This design was run with modified .lib files in place of the original ASAP7 PDK's. Gate delays, capacitances and power were changed (see the excerpt below), so these are not the results of the original ASAP7. The PDK's .lef, .gds and wire RC files are unchanged.

<file path="src/rtl/mux_channel_scanner_if.sv">
// Bus between the channel scanner, its controller and the 4:1 byte multiplexer.
// The master side drives scan control and the mux output; the slave side is the scanner.
interface mux_channel_scanner_if #(
    parameter int DWELL_W = 16
);
    logic               start;
    logic               stop;
    logic               mode;
    logic [3:0]         enable_mask;
    logic [DWELL_W-1:0] dwell;
    logic [7:0]         y;
    logic [1:0]         s;
    logic [7:0]         sample;
    logic [1:0]         sample_ch;
    logic               sample_valid;
    logic               busy;
    logic               done;

    modport master (
        output start, stop, mode, enable_mask, dwell, y,
        input  s, sample, sample_ch, sample_valid, busy, done
    );

    modport slave (
        input  start, stop, mode, enable_mask, dwell, y,
        output s, sample, sample_ch, sample_valid, busy, done
    );
endinterface

</file>
<file path="src/rtl/mux_channel_scanner.sv">
// Sequencer for a 4:1 byte mux: steps the select over enabled channels, dwells so the
// selected input settles, then captures the byte with its channel and a valid strobe.
module mux_channel_scanner #(
    parameter int DWELL_W = 16
) (
    input  logic                  clk,
    input  logic                  rst_n,
    mux_channel_scanner_if.slave  bus
);

    typedef enum logic {IDLE, DWELL} state_t;

    state_t             state_q, state_d;
    logic [3:0]         mask_q, mask_d;
    logic [DWELL_W-1:0] dwell_q, dwell_d;
    logic [DWELL_W-1:0] cnt_q, cnt_d;
    logic [1:0]         s_q, s_d;
    logic [7:0]         sample_q, sample_d;
    logic [1:0]         sample_ch_q, sample_ch_d;
    logic               valid_q, valid_d;
    logic               done_q, done_d;

    function automatic logic [1:0] lowest_ch(input logic [3:0] m);
        lowest_ch = 2'd0;
        for (int i = 3; i >= 0; i--) if (m[i]) lowest_ch = 2'(i);
    endfunction

    function automatic logic [1:0] highest_ch(input logic [3:0] m);
        highest_ch = 2'd0;
        for (int i = 0; i <= 3; i++) if (m[i]) highest_ch = 2'(i);
    endfunction

    // Next enabled channel above cur, wrapping; the smallest step wins.
    function automatic logic [1:0] next_ch(input logic [3:0] m, input logic [1:0] cur);
        logic [1:0] c;
        next_ch = cur;
        for (int k = 3; k >= 1; k--) begin
            c = cur + 2'(k);
            if (m[c]) next_ch = c;
        end
    endfunction

    function automatic logic [DWELL_W-1:0] eff_dwell(input logic [DWELL_W-1:0] d);
        eff_dwell = (d == '0) ? DWELL_W'(1) : d;
    endfunction

    // NOTE: every combinational output gets a default first so no path leaves it unassigned (no latches).
    always_comb begin
        state_d     = state_q;
        mask_d      = mask_q;
        dwell_d     = dwell_q;
        cnt_d       = cnt_q;
        s_d         = s_q;
        sample_d    = sample_q;
        sample_ch_d = sample_ch_q;
        valid_d     = 1'b0;
        done_d      = 1'b0;

        if (bus.stop) begin
            state_d = IDLE;
        end else begin
            unique case (state_q)
                IDLE: begin
                    if (bus.start && (bus.enable_mask != 4'd0)) begin
                        state_d = DWELL;
                        mask_d  = bus.enable_mask;
                        dwell_d = eff_dwell(bus.dwell);
                        cnt_d   = eff_dwell(bus.dwell);
                        s_d     = lowest_ch(bus.enable_mask);
                    end
                end
                DWELL: begin
                    if (cnt_q == DWELL_W'(1)) begin
                        sample_d    = bus.y;
                        sample_ch_d = s_q;
                        valid_d     = 1'b1;
                        cnt_d       = dwell_q;
                        if (s_q == highest_ch(mask_q)) begin
                            if (!bus.mode) begin
                                state_d = IDLE;
                                done_d  = 1'b1;
                            end else if (bus.enable_mask == 4'd0) begin
                                // Continuous scan with the mask cleared ends quietly.
                                state_d = IDLE;
                            end else begin
                                mask_d  = bus.enable_mask;
                                dwell_d = eff_dwell(bus.dwell);
                                cnt_d   = eff_dwell(bus.dwell);
                                s_d     = lowest_ch(bus.enable_mask);
                            end
                        end else begin
                            s_d = next_ch(mask_q, s_q);
                        end
                    end else begin
                        cnt_d = cnt_q - DWELL_W'(1);
                    end
                end
                default: state_d = IDLE;
            endcase
        end
    end

    // NOTE: sequential state uses non-blocking assignments so all registers update together.
    always_ff @(posedge clk or negedge rst_n) begin
        if (!rst_n) begin
            state_q     <= IDLE;
            mask_q      <= 4'd0;
            dwell_q     <= '0;
            cnt_q       <= '0;
            s_q         <= 2'd0;
            sample_q    <= 8'd0;
            sample_ch_q <= 2'd0;
            valid_q     <= 1'b0;
            done_q      <= 1'b0;
        end else begin
            state_q     <= state_d;
            mask_q      <= mask_d;
            dwell_q     <= dwell_d;
            cnt_q       <= cnt_d;
            s_q         <= s_d;
            sample_q    <= sample_d;
            sample_ch_q <= sample_ch_d;
            valid_q     <= valid_d;
            done_q      <= done_d;
        end
    end

    assign bus.s            = s_q;
    assign bus.sample       = sample_q;
    assign bus.sample_ch    = sample_ch_q;
    assign bus.sample_valid = valid_q;
    assign bus.busy         = (state_q != IDLE);
    assign bus.done         = done_q;

endmodule
</file>
<file path="src/flat_wrapper.sv">
// flat-port wrapper written by rule: the top's interface ports become plain ports
module mux_channel_scanner_flat 
#(
    parameter int DWELL_W = 16
)
  (clk, rst_n, bus_start, bus_stop, bus_mode, bus_enable_mask, bus_dwell, bus_y, bus_s, bus_sample, bus_sample_ch, bus_sample_valid, bus_busy, bus_done);
  mux_channel_scanner_if #(.DWELL_W(DWELL_W)) bus_i ();
  input  logic clk;
  input  logic rst_n;
  input wire logic [$bits(bus_i.start)-1:0] bus_start;
  input wire logic [$bits(bus_i.stop)-1:0] bus_stop;
  input wire logic [$bits(bus_i.mode)-1:0] bus_mode;
  input wire logic [$bits(bus_i.enable_mask)-1:0] bus_enable_mask;
  input wire logic [$bits(bus_i.dwell)-1:0] bus_dwell;
  input wire logic [$bits(bus_i.y)-1:0] bus_y;
  output wire logic [$bits(bus_i.s)-1:0] bus_s;
  output wire logic [$bits(bus_i.sample)-1:0] bus_sample;
  output wire logic [$bits(bus_i.sample_ch)-1:0] bus_sample_ch;
  output wire logic [$bits(bus_i.sample_valid)-1:0] bus_sample_valid;
  output wire logic [$bits(bus_i.busy)-1:0] bus_busy;
  output wire logic [$bits(bus_i.done)-1:0] bus_done;
  assign bus_i.start = bus_start;
  assign bus_i.stop = bus_stop;
  assign bus_i.mode = bus_mode;
  assign bus_i.enable_mask = bus_enable_mask;
  assign bus_i.dwell = bus_dwell;
  assign bus_i.y = bus_y;
  assign bus_s = bus_i.s;
  assign bus_sample = bus_i.sample;
  assign bus_sample_ch = bus_i.sample_ch;
  assign bus_sample_valid = bus_i.sample_valid;
  assign bus_busy = bus_i.busy;
  assign bus_done = bus_i.done;
  mux_channel_scanner #(.DWELL_W(DWELL_W)) u_core (.clk(clk), .rst_n(rst_n), .bus(bus_i));
endmodule
</file>
<file path="config.mk">
export PLATFORM = asap7
export DESIGN_NAME = mux_channel_scanner_flat
export DESIGN_NICKNAME = d
export VERILOG_FILES = /design/src/rtl/mux_channel_scanner_if.sv /design/src/rtl/mux_channel_scanner.sv /design/src/flat_wrapper.sv
export SDC_FILE = /design/constraint.sdc
export NUM_CORES = 1
export LEC_CHECK = 0
export ABC_AREA = 1
export BC_NLDM_LIB_FILES = /design/modified/asap7sc7p5t_AO_RVT_FF_nldm_211120.lib /design/modified/asap7sc7p5t_INVBUF_RVT_FF_nldm_220122.lib /design/modified/asap7sc7p5t_OA_RVT_FF_nldm_211120.lib /design/modified/asap7sc7p5t_SIMPLE_RVT_FF_nldm_211120.lib /design/modified/asap7sc7p5t_SEQ_RVT_FF_nldm_220123.lib
export BUFFER_PORTS_ARGS = -buffer_cell BUFx2_ASAP7_75t_R
export CORE_MARGIN = 1
export CORE_UTILIZATION = 35
export CORNER = BC
export DETAILED_ROUTE_END_ITERATION = 10
export GPL_ROUTABILITY_DRIVEN = 0
export PLACE_DENSITY = 0.57
export SYNTH_ARGS = -nofsm -noshare
export SYNTH_HDL_FRONTEND = slang
export SYNTH_SLANG_ARGS = --single-unit
export TNS_END_PERCENT = 5
</file>
<file path="constraint.sdc">
# times in ps, capacitances in fF
create_clock -name clk -period 190 [get_ports clk]
set_input_delay 9.5 -clock clk [delete_from_list [all_inputs] [get_ports clk]]
set_output_delay 9.5 -clock clk [all_outputs]
set_load 2 [all_outputs]
</file>
<file path="asap7_excerpts/config.mk">
# Some lines of asap7/config.mk
# A value set with ?= is a default, which the design's own settings replace.
export DONT_USE_CELLS          = *x1p*_ASAP7* *xp*_ASAP7*
export DONT_USE_CELLS          += SDF* ICG*
export PLACE_DENSITY ?= 0.60
export MIN_ROUTING_LAYER       ?= M2
export MIN_CLK_ROUTING_LAYER   ?= M4
export MAX_ROUTING_LAYER       ?= M7
</file>
<file path="asap7_excerpts/tech.lef">
# Some lines of asap7/lef/asap7_tech_1x_201209.lef
LAYER M1
  TYPE ROUTING ;
  DIRECTION VERTICAL ;
  PITCH 0.036 ;
  WIDTH 0.018 ;
END M1
LAYER M2
  TYPE ROUTING ;
  DIRECTION HORIZONTAL ;
  WIDTH 0.018 ;
  PITCH 0.045 0.036 ;
END M2
LAYER M3
  TYPE ROUTING ;
  DIRECTION VERTICAL ;
  PITCH 0.036 ;
  WIDTH 0.018 ;
END M3
LAYER M4
  TYPE ROUTING ;
  DIRECTION HORIZONTAL ;
  PITCH 0.048 ;
  WIDTH 0.024 ;
END M4
LAYER M5
  TYPE ROUTING ;
  DIRECTION VERTICAL ;
  PITCH 0.048 ;
  WIDTH 0.024 ;
END M5
LAYER M6
  TYPE ROUTING ;
  DIRECTION HORIZONTAL ;
  PITCH 0.064 ;
  WIDTH 0.032 ;
END M6
LAYER M7
  TYPE ROUTING ;
  DIRECTION VERTICAL ;
  PITCH 0.064 ;
  WIDTH 0.032 ;
  TYPE ROUTING ;
  DIRECTION VERTICAL ;
END M7
# Some lines of asap7/lef/asap7sc7p5t_28_R_1x_220121a.lef
SITE asap7sc7p5t
  CLASS CORE ;
  SIZE 0.054 BY 0.270 ;
END asap7sc7p5t
</file>
<file path="asap7_excerpts/setRC.tcl">
# Some lines of asap7/setRC.tcl
# kohm/um and fF/um, for estimates until the routed wires are extracted.
set_layer_rc -layer M2 -resistance 4.62311E-02 -capacitance 1.84542E-01
set_layer_rc -layer M3 -resistance 3.63251E-02 -capacitance 1.53955E-01
set_layer_rc -layer M4 -resistance 2.03083E-02 -capacitance 1.89434E-01
set_layer_rc -layer M5 -resistance 1.93005E-02 -capacitance 1.71593E-01
set_layer_rc -layer M6 -resistance 1.18619E-02 -capacitance 1.76146E-01
set_layer_rc -layer M7 -resistance 1.25311E-02 -capacitance 1.47030E-01
set_wire_rc -signal -resistance 3.23151E-02 -capacitance 1.73323E-01
set_wire_rc -clock -resistance 5.13971E-02 -capacitance 1.44549E-01
</file>
<file path="asap7_excerpts/modified/cells.lib">
/* modified .lib (not the original values) */
/* An excerpt, not the whole library; the values are the modified ones that the flow read. Cells:
   for some kinds of gate, the type with the most total area after synthesis of the first run. Some
   cells of the worst setup path after layout of the first run are included. Delay tables are given
   for some arcs of that path, cut to the rows and columns near its slews and loads. Where several
   tables fit an arc's edges, the slowest sets its delay; tables that set no delay on this path are
   left out. The other tables are samples, cut to their first index points. All files have the units
   and conditions of the first. Everything else is left out. */
/* /design/modified/asap7sc7p5t_AO_RVT_FF_nldm_211120.lib (modified) */
library (asap7sc7p5t_AO_RVT_FF_nldm_211120) {
  delay_model : table_lookup;
  capacitive_load_unit (1,ff);
  leakage_power_unit : "1pW";
  time_unit : "1ps";
  voltage_unit : "1V";
  nom_voltage : 0.77;
  lu_table_template (delay_template_7x7_x1) {
    variable_1 : input_net_transition;
    variable_2 : total_output_net_capacitance;
  }
  power_lut_template (power_template_7x7_x1) {
    variable_1 : input_transition_time;
    variable_2 : total_output_net_capacitance;
  }
  cell (AO21x1_ASAP7_75t_R) {
    area : 0.08748;
    pin (Y) {
      direction : output;
      function : "(A1 * A2) + (B)";
      timing () {
        related_pin : "B";
        timing_sense : positive_unate;
        timing_type : combinational;
        when : "(!A1 * A2)";
        cell_rise (delay_template_7x7_x1) {
          index_1 ("10, 20");
          index_2 ("0.72, 1.44");
          values ( \
            "10.1753, 11.987", \
            "11.9998, 13.849" \
          );
        }
      }
    }
    pin (A1) {
      direction : input;
      capacitance : 0.533207;
      rise_capacitance : 0.533207;
      fall_capacitance : 0.525973;
    }
    pin (A2) {
      direction : input;
      capacitance : 0.545389;
      rise_capacitance : 0.545389;
      fall_capacitance : 0.545241;
    }
    pin (B) {
      direction : input;
      capacitance : 0.545638;
      rise_capacitance : 0.539063;
      fall_capacitance : 0.545638;
    }
  }
  cell (AOI21x1_ASAP7_75t_R) {
    area : 0.11664;
    leakage_power () {
      value : 98.567;
    }
    pin (Y) {
      direction : output;
      function : "(!A1 * !B) + (!A2 * !B)";
      internal_power () {
        related_pin : "B";
        when : "(!A1 * !A2)";
        rise_power (power_template_7x7_x1) {
          index_1 ("5, 10");
          index_2 ("0.36, 0.72, 1.44");
          values ( \
            "0.263088, 0.266961, 0.270987", \
            "0.258661, 0.260809, 0.2646" \
          );
        }
      }
    }
    pin (A1) {
      direction : input;
      capacitance : 1.06622;
      rise_capacitance : 1.05202;
      fall_capacitance : 1.06622;
    }
    pin (A2) {
      direction : input;
      capacitance : 0.937202;
      rise_capacitance : 0.936402;
      fall_capacitance : 0.937202;
    }
    pin (B) {
      direction : input;
      capacitance : 1.06779;
      rise_capacitance : 1.06779;
      fall_capacitance : 1.06565;
    }
  }
}
/* /design/modified/asap7sc7p5t_INVBUF_RVT_FF_nldm_220122.lib (modified) */
library (asap7sc7p5t_INVBUF_RVT_FF_nldm_211120) {
  lu_table_template (delay_template_7x7_x1) {
    variable_1 : input_net_transition;
    variable_2 : total_output_net_capacitance;
  }
  cell (BUFx2_ASAP7_75t_R) {
    area : 0.0729;
    leakage_power () {
      value : 113.072;
    }
    pin (Y) {
      direction : output;
      function : "A";
    }
    pin (A) {
      direction : input;
      capacitance : 0.513567;
      rise_capacitance : 0.513567;
      fall_capacitance : 0.513268;
    }
  }
  cell (BUFx3_ASAP7_75t_R) {
    area : 0.08748;
    pin (Y) {
      direction : output;
      function : "A";
      timing () {
        related_pin : "A";
        timing_sense : positive_unate;
        timing_type : combinational;
        cell_fall (delay_template_7x7_x1) {
          index_1 ("10, 20, 40");
          index_2 ("1.44, 2.88");
          values ( \
            "18.8912, 21.0991", \
            "23.1167, 25.3194", \
            "29.396, 31.7751" \
          );
        }
      }
    }
    pin (A) {
      direction : input;
      capacitance : 0.617227;
      rise_capacitance : 0.617096;
      fall_capacitance : 0.617227;
    }
  }
  cell (INVx1_ASAP7_75t_R) {
    area : 0.04374;
    leakage_power () {
      value : 40.7702;
    }
    pin (Y) {
      direction : output;
      function : "!A";
    }
    pin (A) {
      direction : input;
      capacitance : 0.670042;
      rise_capacitance : 0.670004;
      fall_capacitance : 0.670042;
    }
  }
  cell (INVx2_ASAP7_75t_R) {
    area : 0.05832;
    pin (Y) {
      direction : output;
      function : "!A";
      timing () {
        related_pin : "A";
        timing_sense : negative_unate;
        timing_type : combinational;
        cell_rise (delay_template_7x7_x1) {
          index_1 ("20, 40");
          index_2 ("1.44, 2.88, 5.76");
          values ( \
            "12.2232, 16.6691, 23.4416", \
            "16.2474, 22.1276, 31.3169" \
          );
        }
      }
    }
    pin (A) {
      direction : input;
      capacitance : 1.29404;
      rise_capacitance : 1.2931;
      fall_capacitance : 1.29404;
    }
  }
}
/* /design/modified/asap7sc7p5t_OA_RVT_FF_nldm_211120.lib (modified) */
library (asap7sc7p5t_OA_RVT_FF_nldm_211120) {
  lu_table_template (delay_template_7x7_x1) {
    variable_1 : input_net_transition;
    variable_2 : total_output_net_capacitance;
  }
  cell (OAI21x1_ASAP7_75t_R) {
    area : 0.11664;
    leakage_power () {
      value : 137.362;
    }
    pin (Y) {
      direction : output;
      function : "(!A1 * !A2) + (!B)";
      timing () {
        related_pin : "A1";
        timing_sense : negative_unate;
        timing_type : combinational;
        cell_rise (delay_template_7x7_x1) {
          index_1 ("5, 10");
          index_2 ("1.44, 2.88");
          values ( \
            "7.91823, 10.995", \
            "9.14278, 12.229" \
          );
        }
      }
    }
    pin (A1) {
      direction : input;
      capacitance : 0.904623;
      rise_capacitance : 0.904623;
      fall_capacitance : 0.894192;
    }
    pin (A2) {
      direction : input;
      capacitance : 0.787612;
      rise_capacitance : 0.786655;
      fall_capacitance : 0.787612;
    }
    pin (B) {
      direction : input;
      capacitance : 1.00659;
      rise_capacitance : 1.00614;
      fall_capacitance : 1.00659;
    }
  }
}
/* /design/modified/asap7sc7p5t_SIMPLE_RVT_FF_nldm_211120.lib (modified) */
library (asap7sc7p5t_SIMPLE_RVT_FF_nldm_250407) {
  lu_table_template (delay_template_7x7) {
    variable_1 : input_net_transition;
    variable_2 : total_output_net_capacitance;
  }
  power_lut_template (power_template_7x7) {
    variable_1 : input_transition_time;
    variable_2 : total_output_net_capacitance;
  }
  cell (AND2x2_ASAP7_75t_R) {
    area : 0.08748;
    cell_leakage_power : 147.137;
    leakage_power () {
      value : 147.137;
    }
    pin (Y) {
      direction : output;
      function : "(A * B)";
    }
    pin (A) {
      direction : input;
      capacitance : 0.407179;
      rise_capacitance : 0.407179;
      fall_capacitance : 0.39905;
    }
    pin (B) {
      direction : input;
      capacitance : 0.415448;
      rise_capacitance : 0.41482;
      fall_capacitance : 0.415448;
    }
  }
  cell (AND2x4_ASAP7_75t_R) {
    area : 0.1458;
    pin (Y) {
      direction : output;
      function : "(A * B)";
      timing () {
        related_pin : "A";
        timing_sense : positive_unate;
        timing_type : combinational;
        cell_fall (delay_template_7x7) {
          index_1 ("10, 20");
          index_2 ("2.88, 5.76");
          values ( \
            "15.651, 17.838", \
            "18.8882, 21.0734" \
          );
        }
      }
    }
    pin (A) {
      direction : input;
      capacitance : 0.812369;
      rise_capacitance : 0.812369;
      fall_capacitance : 0.79609;
    }
    pin (B) {
      direction : input;
      capacitance : 0.782856;
      rise_capacitance : 0.781466;
      fall_capacitance : 0.782856;
    }
  }
  cell (NAND2x1_ASAP7_75t_R) {
    area : 0.08748;
    cell_leakage_power : 95.6599;
    leakage_power () {
      value : 95.6599;
    }
    pin (Y) {
      direction : output;
      function : "(!A) + (!B)";
      timing () {
        related_pin : "A";
        timing_sense : negative_unate;
        timing_type : combinational;
        cell_rise (delay_template_7x7) {
          index_1 ("5, 10, 20");
          index_2 ("0.72, 1.44");
          values ( \
            "8.99573, 11.3184", \
            "10.897, 13.2335", \
            "14.2614, 17.0414" \
          );
        }
      }
    }
    pin (A) {
      direction : input;
      capacitance : 1.15451;
      rise_capacitance : 1.15451;
      fall_capacitance : 1.11848;
    }
    pin (B) {
      direction : input;
      capacitance : 1.15619;
      rise_capacitance : 1.15447;
      fall_capacitance : 1.15619;
    }
  }
  cell (NOR2x1_ASAP7_75t_R) {
    area : 0.08748;
    cell_leakage_power : 76.6077;
    leakage_power () {
      value : 76.6077;
    }
    pin (Y) {
      direction : output;
      function : "(!A * !B)";
      timing () {
        related_pin : "B";
        timing_sense : negative_unate;
        timing_type : combinational;
        cell_rise (delay_template_7x7) {
          index_1 ("5, 10, 20, 40");
          index_2 ("0.72, 1.44");
          values ( \
            "4.7187, 6.26895", \
            "5.80709, 7.44978", \
            "7.20381, 9.40297", \
            "9.07505, 11.9336" \
          );
        }
      }
      internal_power () {
        related_pin : "B";
        rise_power (power_template_7x7) {
          index_1 ("5, 10");
          index_2 ("0.72, 1.44");
          values ( \
            "0.442911, 0.453146", \
            "0.43153, 0.440019" \
          );
        }
      }
    }
    pin (A) {
      direction : input;
      capacitance : 0.849763;
      rise_capacitance : 0.821145;
      fall_capacitance : 0.849763;
    }
    pin (B) {
      direction : input;
      capacitance : 0.861268;
      rise_capacitance : 0.861268;
      fall_capacitance : 0.859739;
    }
  }
  cell (OR4x1_ASAP7_75t_R) {
    area : 0.10206;
    cell_leakage_power : 118.142;
    leakage_power () {
      value : 118.142;
    }
    pin (Y) {
      direction : output;
      function : "(A) + (B) + (C) + (D)";
      timing () {
        related_pin : "A";
        timing_sense : positive_unate;
        timing_type : combinational;
        cell_rise (delay_template_7x7) {
          index_1 ("5, 10");
          index_2 ("0.72, 1.44");
          values ( \
            "8.86081, 10.6903", \
            "10.1269, 11.9586" \
          );
        }
      }
    }
    pin (A) {
      direction : input;
      capacitance : 0.558391;
      rise_capacitance : 0.558391;
      fall_capacitance : 0.557073;
    }
    pin (B) {
      direction : input;
      capacitance : 0.521598;
      rise_capacitance : 0.511822;
      fall_capacitance : 0.521598;
    }
    pin (C) {
      direction : input;
      capacitance : 0.520484;
      rise_capacitance : 0.509716;
      fall_capacitance : 0.520484;
    }
    pin (D) {
      direction : input;
      capacitance : 0.535877;
      rise_capacitance : 0.52417;
      fall_capacitance : 0.535877;
    }
  }
  cell (TIEHIx1_ASAP7_75t_R) {
    area : 0.04374;
    cell_leakage_power : 1.3924;
    leakage_power () {
      value : 1.3924;
    }
    pin (H) {
      direction : output;
      function : "1";
    }
  }
  cell (XOR2x2_ASAP7_75t_R) {
    area : 0.16038;
    cell_leakage_power : 375.374;
    leakage_power () {
      value : 375.374;
    }
    pin (Y) {
      direction : output;
      function : "(A * !B) + (!A * B)";
      timing () {
        related_pin : "A";
        timing_sense : non_unate;
        timing_type : combinational;
        cell_rise (delay_template_7x7) {
          index_1 ("5, 10, 20");
          index_2 ("1.44, 2.88, 5.76");
          values ( \
            "19.0114, 21.1391, 24.7611", \
            "20.2191, 22.3502, 25.9714", \
            "22.3193, 24.4522, 28.0757" \
          );
        }
      }
    }
    pin (A) {
      direction : input;
      capacitance : 1.05558;
      rise_capacitance : 0.973842;
      fall_capacitance : 1.05558;
    }
    pin (B) {
      direction : input;
      capacitance : 1.14664;
      rise_capacitance : 1.14664;
      fall_capacitance : 1.13971;
    }
  }
}
/* /design/modified/asap7sc7p5t_SEQ_RVT_FF_nldm_220123.lib (modified) */
library (asap7sc7p5t_SEQ_RVT_FF_nldm_220123) {
  lu_table_template (delay_template_7x7) {
    variable_1 : input_net_transition;
    variable_2 : total_output_net_capacitance;
  }
  power_lut_template (passive_power_template_7x1) {
    variable_1 : input_transition_time;
  }
  cell (DFFASRHQNx1_ASAP7_75t_R) {
    area : 0.37908;
    leakage_power () {
      value : 459.517;
    }
    pin (QN) {
      direction : output;
      function : "IQN";
      timing () {
        related_pin : "CLK";
        timing_sense : non_unate;
        timing_type : rising_edge;
        cell_fall (delay_template_7x7) {
          index_1 ("10, 20, 40");
          index_2 ("1.44, 2.88, 5.76, 11.52");
          values ( \
            "38.6197, 44.4309, 53.2909, 67.5833", \
            "41.192, 47.0112, 55.8716, 70.1615", \
            "45.007, 50.8178, 59.6854, 73.984" \
          );
        }
      }
    }
    pin (CLK) {
      direction : input;
      capacitance : 0.387427;
      rise_capacitance : 0.387427;
      fall_capacitance : 0.387278;
      internal_power () {
        when : "(!D * !RESETN * !SETN * !QN)";
        rise_power (passive_power_template_7x1) {
          index_1 ("5, 10, 20");
          values ( \
            "0.230805, 0.227465, 0.224231" \
          );
        }
      }
    }
    pin (D) {
      direction : input;
      capacitance : 0.48004;
      rise_capacitance : 0.48004;
      fall_capacitance : 0.477793;
    }
    pin (RESETN) {
      direction : input;
      capacitance : 0.61824;
      rise_capacitance : 0.61824;
      fall_capacitance : 0.616233;
    }
    pin (SETN) {
      direction : input;
      capacitance : 0.896634;
      rise_capacitance : 0.894825;
      fall_capacitance : 0.896634;
    }
    ff (IQN,IQNN) {
      clear : "!SETN";
      clocked_on : "CLK";
      next_state : "!D";
      preset : "!RESETN";
    }
  }
}
</file>
(results with the modified .lib)
* Word-level counts from Yosys, hierarchy flattened
Index checks and enable logic that the tools add are counted.
** Word-level totals
- Register bits :: 51
- RAM bits :: 0
- Bits of input ports :: 33
- Memories :: 0
- Bits in read-only memories :: 0
- Latch bits :: 0
** Cells by class
- Divide/modulo/power cells :: 0
- Shift operators :: 0
- Bitwise operators :: 2
- Reductions and logical operators :: 9
- $mul :: 0
- Equality and inequality tests :: 10
- Add/subtract/negate cells :: 4
- $lt $le $gt $ge :: 3
- Mux-type cells :: 55
** Operator list (number)
- $mux 16 :: 7
- $pmux 16 s2 :: 2
- $mux 2 :: 17
- $mux 4 :: 5
- $mux 1 :: 18
- $eq 16x1->1 const B :: 1
- $logic_not 16->1 :: 1
- $sub 16x1->16 const B :: 1
- $reduce_and 6->1 :: 2
- $lt 2x3->1 const B :: 3
- $ne 2x2->1 const B :: 4
- $pmux 4 s2 :: 1
- $bmux 1 s2 :: 3
- $ne 3x3->1 const B :: 2
- $reduce_and 3->1 :: 2
- $ne 5x5->1 const B :: 1
- $add 2x2->2 const B :: 2
- $logic_not 4->1 :: 1
- $pmux 2 s2 :: 1
- $reduce_bool 4->1 :: 1
- $add 2x1->2 const B :: 1
- $eq 2x2->1 :: 1
- $ne 2x1->1 const B :: 1
- $not 1->1 :: 2
- 3 further kinds :: 3

* Longest topological paths before layout
Gate-level depths: netlist of the first run.
- Word-level depth :: 11
- Depth in mapped cells :: 11
- Mapped depth without buffers :: 11

* Worst setup path before layout of the first run
No wires, ideal clock.
- Path type :: flip-flop to flip-flop
- Start point :: register u_core.mask_q[2]
- End point :: register u_core.cnt_q[13]
- Cell stages (with the launch flop) :: 11
- Arrival time :: 190.7 ps
- Buffers on the path :: 1
- Setup time :: 13.4 ps
- Required time :: 176.6 ps
- Slack :: -14.1 ps
- Cell sequence :: DFFASRHQNx1 > INVx2 > OAI21x1 > AND2x2 > OAI21x1 > NOR2x2 > BUFx6f > NOR2x1 > OAI21x1 > NOR2x1 > OA21x2
** Between the ends
- Cells in the longest elaborated chain, start to end :: 9
** Ends and longest elaborated chain
- start, declared :: RTL line mux_channel_scanner.sv:14 : logic [3:0] mask_q, mask_d;
- start signal, assigned :: RTL line mux_channel_scanner.sv:117 : mask_q <= mask_d;
- $mux 2 (2 in a row) :: RTL line mux_channel_scanner.sv:30 : for (int i = 0; i <= 3; i++) if (m[i]) highest_ch = 2'(i);
- $mux 2 :: RTL line mux_channel_scanner.sv:73 : if (cnt_q == DWELL_W'(1)) begin
- $mux 2 :: RTL line mux_channel_scanner.sv:62 : unique case (state_q)
- $mux 2 :: RTL line mux_channel_scanner.sv:59 : if (bus.stop) begin
- $eq 2x2->1 :: RTL line mux_channel_scanner.sv:78 : if (s_q == highest_ch(mask_q)) begin
- $mux 16 :: RTL line mux_channel_scanner.sv:78
- $mux 16 :: RTL line mux_channel_scanner.sv:73
- $pmux 16 s2 :: RTL line mux_channel_scanner.sv:62
- end signal, assigned :: RTL line mux_channel_scanner.sv:119 : cnt_q <= cnt_d;
- end, declared :: RTL line mux_channel_scanner.sv:16 : logic [DWELL_W-1:0] cnt_q, cnt_d;
Every way passes these cells. The select of a mux whose other input is x is not followed.
A chain may end at the register's enable or synchronous reset.

* Final worst setup path of the first run
- Start point :: register u_core.mask_q[2]
- End point :: register u_core.mask_q[1]
** Between the ends
- Cells in the longest elaborated chain, start to end :: 8
** Ends and longest elaborated chain (RTL line)
- $mux 2 (2 in a row) :: mux_channel_scanner.sv:30
- $mux 2 :: mux_channel_scanner.sv:73
- $mux 2 :: mux_channel_scanner.sv:62
- $mux 2 :: mux_channel_scanner.sv:59
- $eq 2x2->1 :: mux_channel_scanner.sv:78
- $ne 2x2->1 (no source line)
- $reduce_and 6->1 (no source line)
Every way passes these cells. The select of a mux whose other input is x is not followed.

* Cells and area after synthesis of the first run, for the excerpt's cell types
** Instances and area
- DFFASRHQNx1 :: number 51, area of all instances 19.333 um^2
- NOR2x1 :: number 101, area of all instances 8.835 um^2
- AOI21x1 :: number 43, area of all instances 5.016 um^2
- OAI21x1 :: number 37, area of all instances 4.316 um^2
- NAND2x1 :: number 34, area of all instances 2.974 um^2
- INVx1 :: number 60, area of all instances 2.624 um^2
- AND2x2 :: number 21, area of all instances 1.837 um^2
- XOR2x2 :: number 10, area of all instances 1.604 um^2
- BUFx2 :: number 14, area of all instances 1.021 um^2
- AO21x1 :: number 11, area of all instances 0.962 um^2
- OR4x1 :: number 6, area of all instances 0.612 um^2
- BUFx3 :: number 5, area of all instances 0.437 um^2
- INVx2 :: number 4, area of all instances 0.233 um^2
- TIEHIx1 :: number 1, area of all instances 0.044 um^2
- types not in the excerpt (15) :: number 79, area of all instances 9.783 um^2
- total :: number 477, area of all instances 59.632 um^2

* Slew, load and delay along the final worst setup path of the first run
Loads are pin plus wire capacitance. Wire resistance can move a delay away from a plain table lookup.
** Launch
- Path type :: flip-flop to flip-flop
- Launch clock arrival :: 59.6 ps
** Arc by arc
- DFFASRHQNx1 :: arc CLK -> QN, edges rise -> fall, input wire delay 0.0 ps, input transition 24.9 ps, load capacitance 4.72 fF, cell delay 53.4 ps, output arrival 113.0 ps
- INVx2 :: arc A -> Y, edges fall -> rise, input wire delay 0.3 ps, input transition 34.8 ps, load capacitance 1.73 fF, cell delay 16.3 ps, output arrival 129.6 ps
- OAI21x1 :: arc A1 -> Y, edges rise -> fall, input wire delay 0.1 ps, input transition 19.5 ps, load capacitance 1.96 fF, cell delay 8.8 ps, output arrival 138.5 ps
- AND2x4 :: arc A -> Y, edges fall -> fall, input wire delay 0.1 ps, input transition 15.4 ps, load capacitance 1.90 fF, cell delay 16.6 ps, output arrival 155.2 ps
- OAI21x1 :: arc A1 -> Y, edges fall -> rise, input wire delay 0.2 ps, input transition 6.1 ps, load capacitance 2.44 fF, cell delay 10.3 ps, output arrival 165.7 ps
- NOR2x2 :: arc B -> Y, edges rise -> fall, input wire delay 0.2 ps, input transition 16.9 ps, load capacitance 9.28 fF, cell delay 14.2 ps, output arrival 180.1 ps
- BUFx3 :: arc A -> Y, edges fall -> fall, input wire delay 0.2 ps, input transition 28.1 ps, load capacitance 0.93 fF, cell delay 24.9 ps, output arrival 205.2 ps
- NOR2x1 :: arc B -> Y, edges fall -> rise, input wire delay 0.1 ps, input transition 7.9 ps, load capacitance 0.89 fF, cell delay 5.7 ps, output arrival 210.9 ps
- NOR2x1 :: arc A -> Y, edges rise -> fall, input wire delay 0.1 ps, input transition 9.0 ps, load capacitance 6.47 fF, cell delay 16.5 ps, output arrival 227.5 ps
- NOR2x1 :: arc B -> Y, edges fall -> rise, input wire delay 1.5 ps, input transition 30.9 ps, load capacitance 0.63 fF, cell delay 7.9 ps, output arrival 236.9 ps
- AO21x1 :: arc B -> Y, edges rise -> rise, input wire delay 0.0 ps, input transition 10.0 ps, load capacitance 0.75 fF, cell delay 10.2 ps, output arrival 247.2 ps
** End of the path
- Arrival time :: 247.2 ps
- Required time :: 240.8 ps
- Slack :: -6.4 ps

(results with the modified .lib)
==> reports/qor.csv, run 1 <==
stage,metric,value,unit
clock_network,clk_pin_slew_worst_paths,28,ps
global_routing,grt_use_total,7.718,%
worst_setup_path,critPathMaxFanout,8,
worst_setup_path,critical_path.top_delay_family,simple AND/OR/NAND/NOR gates,
routing,ant_nets,0,
power_and_ir_drop,p_clk_share,15.6,%
layout,n_antenna_cell,0,
layout,final_nets,726,
die,initial_core_util,35.36,%
synthesis,yosys.area_share.adder,0,%
clock_network,cts_tree,built,
clock_network,cts_max_path_buffers,2,
power_and_ir_drop,p_sw_share,48.04,%
routing,drt_wl_total,1380,µm
clock_network,cts_buffers,5,
global_routing,grt-ovfl-total,0,
timing,hold_viol,0,
flow_run,cap_violations,0,
synthesis,async_flop_share,100.0,%
synthesis,yosys.area_share.simple,29.24,%
synthesis,synth_top_area_cell,DFFASRHQNx1,
die,rows,48,
synthesis,syn_area_per_cell,0.1250,µm²
global_routing,grt_max_degree,22,
clock_network,clk_latency,61,ps
routing,avgViaCountPerCell,6.075,
synthesis,syn_area,59.63,µm²
worst_setup_path,worstSetupEndpointType,flip-flop,
timing,fmax,5090,MHz
timing,setup_viol_count_final,23,
layout,area_growth,33.13,%
timing,setup_ws,-6.449,ps
synthesis,seq_area_frac_synth,32.42,%
worst_setup_path,cpPeakStageDelay,53,ps
global_routing,grt_pass1_wl,2265,µm
layout,nFillCells,881,
routing,drc,0,
power_and_ir_drop,power_density,18620,nW/µm²
synthesis,synth_comb_area_leader,simple AND/OR/NAND/NOR gates,
worst_setup_path,cp_num_buf_inv,2,
synthesis,synth_warnings,1,
placement,numPortBuffers,47,
clock_network,htree_levels,2,
worst_setup_path,cp.arrival,247,ps
clock_network,clock-sinks,51,
outcome,status,"finished, violations left",
synthesis,syn_inst,477,
synthesis,synthXorXnorAreaFrac,2.983,%
placement,hpwl,991.6,µm
worst_setup_path,start_kind,flip-flop,
routing,drt_iter0_drc,65,
layout,drive_gt1_share,38.76,%
worst_setup_path,path_common_cell,NOR2x1,
worst_setup_path,worstPathRequired,241,ps
power_and_ir_drop,p_int,768.1,µW
synthesis,synthTopCellsByArea,"DFFASRHQNx1, NOR2x1, AOI21x1",
layout,layout.cells.non_filler,790,
clock_network,root_buffer,BUFx4,
power_and_ir_drop,ir_drop,4.006,mV
outcome,violations,setup timing,
global_routing,first_global_vias,4665,
worst_hold_path,worstHoldPathType,in2reg,
power_and_ir_drop,p_sw,710.2,µW
synthesis,synthDominantCellAreaShare,32.42,%
worst_setup_path,critPathKind,reg2reg,
timing,min_period,196.4,ps
routing,dr.pass1.iters,4,
power_and_ir_drop,p_seq_share,26.0,%
worst_setup_path,path_cells,INVx2 -> OAI21x1 -> AND2x4 -> OAI21x1 -> NOR2x2 -> BUFx3 -> NOR2x1 -> NOR2x1 -> NOR2x1 -> AO21x1,
power_and_ir_drop,power.share.combinational,58.4,%
die,io_pins,48,
timing,rsz0062_at_grt,true,
timing,slew_violations,0,
placement,numPlacedInstances,698,
synthesis,synth_compound_area_share,26.75,%
die,die-area,226.6,µm²
synthesis,ys_types,29,
timing,maxSlewHeadroom,73.41,%
synthesis,ys.flop_type,DFFASRHQNx1,
worst_setup_path,slowest_stage,DFFASRHQNx1,
placement,post-place-ws,-2.541,ps
power_and_ir_drop,leakagePower,0.06678,µW
synthesis,synth-seq-cells,51,
timing,skew,4.013,ps
die,die_x,15.05,µm
routing,vias,4799,
die,chipHeight,15.05,µm
timing,fin_crit_sh,103.4,%
die,coreArea,168.7,µm²
timing,worstMarginPinSlew,85.08,ps
routing,post_drt_wl_per_cell,1.747,µm
-- cells in the mapped netlist, types with 2 or more instances --
| library cell | count |
|---|---|
| XOR2x2 | 10 |
| OA211x2 | 2 |
| INVx2 | 4 |
| NAND2x1 | 34 |
| AOI22x1 | 15 |
| NOR3x1 | 13 |
| BUFx2 | 14 |
| DFFASRHQNx1 | 51 |
| AO21x1 | 11 |
| AND2x2 | 21 |
| BUFx3 | 5 |
| BUFx6f | 4 |
| AND3x1 | 3 |
| OA21x2 | 30 |
| NOR2x1 | 101 |
| OR3x1 | 3 |
| INVx1 | 60 |
| AOI21x1 | 43 |
| OAI21x1 | 37 |
| OR4x1 | 6 |
| OR2x2 | 2 |
-- power groups by stage --
stage | logic, µW | clock network [µW] | registers [µW]
4_1_cts | 844 | 236 | 384
2_1_floorplan | 633 | 0 | 385
3_3_place_gp | 781 | 0 | 397
3_5_place_dp | 788 | 0 | 398
5_1_grt | 913 | 247 | 389
6_report | 864 | 231 | 384
-- per-layer routing --
metal  global-route usage, %  up-vias  wire (µm)
M1                         -     1910          -
M6                         0        0          0
M2                     17.88     2632        554
M3                     16.29      216        705
M4                     1.235       41         81
M5                     1.902        0         39
M7                         0        -          0
-- worst register-to-register path, stage by stage (launching register included) --
cell         delay [ps]
DFFASRHQNx1          53
INVx2                17
OAI21x1               9
AND2x4               17
OAI21x1              10
NOR2x2               14
BUFx3                25
NOR2x1                6
NOR2x1               17
NOR2x1                9
AO21x1               10
-- cell families (layout without fill, tap and decap cells) --
family                    count (synthesis)  after routing
buffers and inverters                    89            256
other                                     1             51
xor gates and xnor gates                 11             11
AOI/OAI and AO/OA                       139            139
and+or+nand+nor                         186            186
DFF                                      51             51
-- layout make-up --
class	instances	area, µm²	share of cell area [%]
Multi-Input combinational cell	336	35.36	44.54
Timing Repair Buffer	183	15.53	19.56
Tie cell	51	2.231	2.810
Tap cell	96	2.799	3.526
Clock inverter	1	0.05832	0.07346
Sequential cell	51	19.33	24.35
Inverter	65	2.989	3.765
Clock buffer	7	1.094	1.377
-- flip-flops by register name, indices dropped and copies added, names as in the netlist --
| signal | flops |
|---|---|
| u_core.bus.sample | 8 |
| u_core.bus.s | 2 |
| u_core.mask_q | 4 |
| u_core.dwell_q | 16 |
| u_core.bus.sample_ch | 2 |
| u_core.bus.done | 1 |
| u_core.bus.busy | 1 |
| u_core.bus.sample_valid | 1 |
| u_core.cnt_q | 16 |
-- metrics by stage --
stage	hold slack (ps)	TNS (ps)	area [µm²]	utilization (%)	power, µW
final	1.832	-66.73	79.39	47.07	1478
after global routing	0.1134	-312.2	79.39	47.07	1549
after CTS	0.1037	-60.59	78.48	46.53	1463
after detailed placement	29.96	-24.79	71.02	42.11	1186
after global placement	29.62	-5.075	71.02	42.11	1178
after floorplan	-6.051	-296.8	61.82	-	1019
-- timing repair --
action,CTS,global route
endpoints found under the setup margin,35,48
pin swaps,2,9
setup buffers,5,6
hold buffers,72,0
cloned,1,0
endpoints found under the hold margin,71,0
gates resized for setup,11,6
-- worst paths after layout --
kind / startpoint / endpoint / slack, ps / depth (start not counted)
hold reg to reg: u_core.dwell_q[8] / u_core.dwell_q[8] / 35 / 1
max in group asynchronous: rst_n / u_core.mask_q[0] / 142 / 4
setup reg to reg: u_core.mask_q[2] / u_core.mask_q[1] / -6 / 10
min in group asynchronous: rst_n / u_core.cnt_q[6] / 9 / 4
setup / recovery: u_core.mask_q[2] / u_core.mask_q[1] / -6 / 10
hold / removal: bus_dwell[3] / u_core.dwell_q[3] / 2 / 5
-- layout by cell type (no fill, tap or decap), types with 2 or more instances in the layout --
cell         Yosys  layout
BUFx2           14     118
NOR2x1         101      99
INVx1           60      57
DFFASRHQNx1     51      51
TIEHIx1          1      51
BUFx3            5      50
AOI21x1         43      43
OAI21x1         37      37
NAND2x1         34      34
OA21x2          30      30
AND2x2          21      20
AOI22x1         15      15
NOR3x1          13      13
AO21x1          11      11
XOR2x2          10      10
BUFx6f           4       9
INVx2            4       7
OR4x1            6       6
BUFx4            0       6
BUFx12f          0       4
NOR2x2           1       3
OR3x1            3       3
INVx3            1       2
AND3x1           3       2
OR2x2            2       2
OA211x2          2       2
BUFx4f           1       2
Note: power is estimated with default switching activity, not from simulation.
==> run 2, diff against run 1 <==
--- a/config.mk
+++ b/config.mk
@@ -8,12 +8,15 @@
 export ABC_AREA = 1
 export BC_NLDM_LIB_FILES = /design/modified/asap7sc7p5t_AO_RVT_FF_nldm_211120.lib /design/modified/asap7sc7p5t_INVBUF_RVT_FF_nldm_220122.lib /design/modified/asap7sc7p5t_OA_RVT_FF_nldm_211120.lib /design/modified/asap7sc7p5t_SIMPLE_RVT_FF_nldm_211120.lib /design/modified/asap7sc7p5t_SEQ_RVT_FF_nldm_220123.lib
 export BUFFER_PORTS_ARGS = -buffer_cell BUFx2_ASAP7_75t_R
+export CELL_PAD_IN_SITES_DETAIL_PLACEMENT = 0
+export CELL_PAD_IN_SITES_GLOBAL_PLACEMENT = 1
 export CORE_MARGIN = 1
 export CORE_UTILIZATION = 35
 export CORNER = BC
 export DETAILED_ROUTE_END_ITERATION = 10
 export GPL_ROUTABILITY_DRIVEN = 0
-export PLACE_DENSITY = 0.57
+export PLACE_DENSITY = 0.68
+export SLEW_MARGIN = 10
 export SYNTH_ARGS = -nofsm -noshare
 export SYNTH_HDL_FRONTEND = slang
 export SYNTH_SLANG_ARGS = --single-unit
(results with the modified .lib)
==> run 2 against run 1 <==
Compared with the run above: the flow still finishes with violations (setup timing); sequential share of layout area decreased by 0.085 points; total power increased by 0.65%; highest routed layer unchanged; die area is the same; sequential power barely moved; clock power is essentially flat.
==> reports/qor.csv, run 2 (synthesis gave the netlist of run 1 again) <==
stage,metric,value,unit
outcome,status,"finished, violations left",
outcome,violations,setup timing,
placement,numPortBuffers,47,
clock_network,root_buffer,BUFx4,
power_and_ir_drop,leakagePower,0.06717,µW
die,io_pins,48,
layout,layout.cells.non_filler,793,
worst_setup_path,slowest_stage,DFFASRHQNx1,
global_routing,grt_use_total,7.825,%
layout,final_nets,729,
clock_network,htree_levels,2,
timing,setup_viol_count_final,19,
die,coreArea,168.7,µm²
placement,numPlacedInstances,702,
routing,wl_m3,726,µm
timing,finalSetupTns,-52.68,ps
timing,maxSlewHeadroom,76.50,%
worst_setup_path,worstSetupEndpointType,flip-flop,
routing,ant_nets,0,
worst_setup_path,cp.arrival,246,ps
timing,hold_viol,0,
worst_setup_path,worstPathRequired,240,ps
die,rows,48,
layout,drive_gt1_share,39.31,%
timing,fmax,5098,MHz
die,initial_core_util,35.36,%
power_and_ir_drop,total_power,1488,µW
die,die_x,15.05,µm
global_routing,grt_pass1_wl,2270,µm
clock_network,cts_buffers,5,
layout,area_growth,33.59,%
global_routing,grt-ovfl-total,0,
timing,hold_slack,2.392,ps
layout,layout_common_cells,"BUFx2, NOR2x1, INVx1",
routing,m4WireLength,81,µm
worst_setup_path,path_cells,INVx2 -> OAI21x1 -> AND2x4 -> OAI21x1 -> NOR2x2 -> BUFx6f -> NOR2x1 -> OAI21x1 -> NOR2x1 -> NOR2x1 -> NOR2x1,
flow_run,cap_violations,0,
layout,nFillCells,936,
timing,worstMarginPinSlew,75.18,ps
clock_network,clk_pin_slew_worst_paths,26,ps
global_routing,first_global_vias,4748,
routing,vias,4781,
timing,setup_ws,-6.174,ps
timing,slew_violations,0,
routing,drc,0,
timing,fin_crit_sh,103.2,%
worst_setup_path,cpPeakStageDelay,54,ps
die,die-area,226.6,µm²
clock_network,clock-sinks,51,
clock_network,cts_tree,built,
routing,avgViaCountPerCell,6.029,
global_routing,grt_max_degree,33,
worst_setup_path,critPathKind,reg2reg,
routing,post_drt_wl_per_cell,1.784,µm
power_and_ir_drop,ir_drop,4.271,mV
worst_setup_path,critPathMaxFanout,7,
clock_network,clk_latency,61,ps
routing,drt_iter0_drc,48,
routing,highest_layer,M5,
layout,final_common_cell,BUFx2,
placement,hpwl,1008,µm
layout,n_antenna_cell,0,
worst_setup_path,path_common_cell,NOR2x1,
timing,rsz0062_at_grt,true,
routing,drt_wl_total,1415,µm
timing,min_period,196.2,ps
worst_hold_path,worstHoldPathType,in2reg,
routing,routedLengthm2,567,µm
die,chipHeight,15.05,µm
routing,dr.pass1.iters,4,
clock_network,cts_max_path_buffers,2,
worst_setup_path,start_kind,flip-flop,
layout,post-route-util,47.23,%
power_and_ir_drop,power_density,18680,nW/µm²
timing,skew,3.311,ps
run 2: cell type report:
| cell class | count | area, µm² | area share (%) |
|---|---|---|---|
| tie | 51 | 2.231 | 2.800 |
| clock buffer | 7 | 1.094 | 1.373 |
| sequential | 51 | 19.33 | 24.27 |
| timing repair buffer | 186 | 15.75 | 19.77 |
| tap | 96 | 2.799 | 3.514 |
| inverter | 65 | 2.989 | 3.752 |
| clock inverter | 1 | 0.05832 | 0.07321 |
| multi-input combinational | 336 | 35.41 | 44.45 |
run 2: through the flow:
step | setup WS [ps] | area (µm²)
floorplan | -14.08 | 61.82
finish | -6.174 | 79.67
CTS | -4.668 | 78.88
detailed placement | -2.874 | 71.49
global route | -13.22 | 79.67
global placement | -0.04620 | 71.49
run 2: final timing paths:
path / startpoint / cells past startpoint / to / slack [ps]
worst max register to register: u_core.mask_q[2] / 11 / u_core.cnt_q[8] / -6
max in group asynchronous: rst_n / 4 / u_core.bus.s[0] / 153
min in group asynchronous: rst_n / 4 / u_core.cnt_q[9] / 8
worst min-delay path: bus_mode / 5 / u_core.bus.done / 2
worst min register to register: u_core.dwell_q[8] / 1 / u_core.dwell_q[8] / 35
worst max-delay path: u_core.mask_q[2] / 11 / u_core.cnt_q[8] / -6
run 2: where the power goes:
group / internal [µW] / total (µW) / switching (µW) / leakage [µW]
combinational: 350 / 873 / 523 / 0.0512
clock: 108 / 230 / 122 / 0.00130
sequential: 316 / 385 / 68.5 / 0.0147
run 2: per-layer routing:
metal  up-vias  GRT usage, %
M1        1916             -
M5           0         1.920
M6           0             0
M7           -             0
M3         168         16.60
M4          44         1.531
M2        2653         17.76
run 2: what timing repair did:
action	4_1_cts	5_1_grt
cloned	1	1
setup buffers	5	4
endpoints found under the hold margin	69	0
gates resized for setup	10	11
pin swaps	1	2
endpoints found under the setup margin	29	50
hold buffers	72	0
run 2: worst max-delay path: cells and delay by family (launching register included):
| family | cells | cell delay (ps) |
|---|---|---|
| AOI/OAI and AO/OA | 3 | 29 |
| buffers and inverters | 2 | 43 |
| DFF | 1 | 54 |
| and+or+nand+nor | 6 | 57 |
==> run 3, diff against run 2 <==
--- a/config.mk
+++ b/config.mk
@@ -11,11 +11,11 @@
 export CELL_PAD_IN_SITES_DETAIL_PLACEMENT = 0
 export CELL_PAD_IN_SITES_GLOBAL_PLACEMENT = 1
 export CORE_MARGIN = 1
-export CORE_UTILIZATION = 35
+export CORE_UTILIZATION = 43
 export CORNER = BC
 export DETAILED_ROUTE_END_ITERATION = 10
 export GPL_ROUTABILITY_DRIVEN = 0
-export PLACE_DENSITY = 0.68
+export PLACE_DENSITY = 0.8
 export SLEW_MARGIN = 10
 export SYNTH_ARGS = -nofsm -noshare
 export SYNTH_HDL_FRONTEND = slang
(results with the modified .lib)
==> run 3 against run 2 <==
Compared with the run above: the flow still finishes with violations (setup timing); sequential cell count unchanged; setup slack got worse by 1.8 ps; sequential share of layout area rose by 0.41 points; die area shrank 16%; non-clock buffer count decreased by 3; maximum frequency decreased by 0.89%; wire length decreased by 6.4%; critical path depth stayed put; largest cell class unchanged.
==> reports/qor.csv, run 3 (synthesis gave the netlist of run 1 again) <==
stage,metric,value,unit
global_routing,grt_use_total,8.635,%
timing,finalSetupTns,-68.68,ps
die,coreArea,136.0,µm²
die,die-area,189.8,µm²
global_routing,grt-ovfl-total,0,
die,io_pins,48,
timing,min_period,197.9,ps
worst_hold_path,worstHoldPathType,in2reg,
timing,slew_violations,0,
clock_network,cts_tree,built,
clock_network,clock-sinks,51,
global_routing,grt_pass1_wl,2143,µm
worst_setup_path,start_kind,flip-flop,
clock_network,clk_latency,61,ps
die,rows,43,
clock_network,cts_buffers,5,
timing,setup_ws,-7.932,ps
layout,area_growth,31.37,%
worst_setup_path,critPathKind,reg2reg,
layout,final_nets,726,
layout,drive_gt1_share,38.90,%
routing,ant_nets,0,
worst_setup_path,cp.arrival,248,ps
timing,rsz0062_at_grt,true,
die,initial_core_util,43.83,%
worst_setup_path,slowest_stage,DFFASRHQNx1,
flow_run,cap_violations,0,
timing,hold_slack,2.168,ps
routing,m4WireLength,110,µm
global_routing,grt_max_degree,38,
timing,fmax,5052,MHz
timing,maxSlewHeadroom,81.97,%
routing,vias,4833,
timing,worstMarginPinSlew,57.71,ps
placement,numPortBuffers,47,
worst_setup_path,worstPathRequired,240,ps
placement,hpwl,955.6,µm
timing,fin_crit_sh,104.2,%
outcome,violations,setup timing,
clock_network,clk_pin_slew_worst_paths,28,ps
timing,skew,3.821,ps
clock_network,root_buffer,BUFx4,
power_and_ir_drop,leakagePower,0.06563,µW
timing,setup_viol_count_final,26,
routing,avgViaCountPerCell,6.196,
power_and_ir_drop,total_power,1435,µW
die,die_x,13.78,µm
layout,post-route-util,57.58,%
worst_setup_path,cpPeakStageDelay,54,ps
layout,final_common_cell,BUFx2,
routing,wl_m3,667,µm
layout,layout_common_cells,"BUFx2, NOR2x1, INVx1",
layout,n_antenna_cell,0,
clock_network,cts_max_path_buffers,2,
routing,drc,0,
routing,drt_wl_total,1325,µm
power_and_ir_drop,power_density,18310,nW/µm²
clock_network,htree_levels,2,
worst_setup_path,worstSetupEndpointType,flip-flop,
timing,hold_viol,0,
worst_setup_path,path_cells,INVx2 -> OAI21x1 -> AND2x4 -> OAI21x1 -> NOR2x2 -> BUFx6f -> NOR2x2 -> OAI21x1 -> NOR2x1 -> NOR2x1 -> NOR2x1,
layout,nFillCells,752,
routing,post_drt_wl_per_cell,1.699,µm
outcome,status,"finished, violations left",
die,chipHeight,13.78,µm
worst_setup_path,critPathMaxFanout,7,
routing,routedLengthm2,510,µm
routing,dr.pass1.iters,3,
power_and_ir_drop,ir_drop,8.238,mV
global_routing,first_global_vias,4646,
routing,drt_iter0_drc,101,
==> run 3: cell count changes in the layout (fill, tap and decap cells not counted), moves of 2 or more <==
cell | before | now
BUFx6f | 14 | 10
BUFx2 | 118 | 121
BUFx4f | 3 | 0
INVx2 | 9 | 6
INVx1 | 56 | 58
INVx3 | 1 | 3
NOR2x1 | 99 | 97
NOR2x2 | 3 | 5
==> run 3: repair_timing <==
| action | in CTS | in global routing |
|---|---|---|
| setup buffers | 2 | 0 |
| hold endpoints to repair | 64 | 0 |
| setup endpoints to repair | 30 | 48 |
| cloned | 0 | 1 |
| hold buffers | 75 | 0 |
| resized for setup | 6 | 6 |
| pin swaps | 1 | 11 |
==> run 3: cell type report <==
| type | instances | area (µm²) | share of cell area [%] |
|---|---|---|---|
| sequential | 51 | 19.33 | 24.68 |
| multi-input combinational | 336 | 35.53 | 45.36 |
| clock inverter | 3 | 0.2333 | 0.2978 |
| timing repair buffer | 183 | 15.02 | 19.17 |
| clock buffer | 5 | 0.5103 | 0.6514 |
| tap | 86 | 2.508 | 3.201 |
| inverter | 65 | 2.974 | 3.797 |
| tie | 51 | 2.231 | 2.848 |
==> run 3: final timing paths <==
path / startpoint / slack [ps] / cells after the start / endpoint
min: bus_dwell[5] / 2 / 5 / u_core.dwell_q[5]
max reg2reg: u_core.mask_q[2] / -8 / 11 / u_core.cnt_q[8]
min reg2reg: u_core.dwell_q[12] / 36 / 1 / u_core.dwell_q[12]
max: u_core.mask_q[2] / -8 / 11 / u_core.cnt_q[8]
min in group asynchronous: rst_n / 10 / 4 / u_core.bus.done
max in group asynchronous: rst_n / 162 / 4 / u_core.cnt_q[2]
==> run 3: worst max-delay path: cells and delay by family (launching register included) <==
family	cells	cell delay (ps)
and+or+nand+nor	6	56
DFF	1	54
buffers and inverters	2	44
AOI/OAI and AO/OA	3	29
==> run 3: metal layers <==
| layer | share of wire [%] | GRT usage [%] | up-vias |
|---|---|---|---|
| M1 | - | - | 1910 |
| M2 | 38 | 20.11 | 2658 |
| M7 | 0 | 0 | - |
| M5 | 2.7 | 2.075 | 0 |
| M6 | 0 | 0 | 0 |
| M4 | 8.3 | 1.843 | 39 |
| M3 | 50 | 17.85 | 226 |
==> run 3: power by group <==
group / internal [µW] / switching, µW
Clock: 53.2 / 127
Combinational: 348 / 523
Sequential: 316 / 67.5
==> run 3: stage by stage <==
stage / setup WS (ps) / area, µm² / instances
after detailed placement: -3.557 / 71.25 / 694
final: -7.932 / 78.34 / 780
after CTS: -6.600 / 78.02 / 779
after global placement: -0.1504 / 71.25 / 694
after floorplan: -14.08 / 61.82 / 527
after global routing: -16.28 / 78.34 / 780
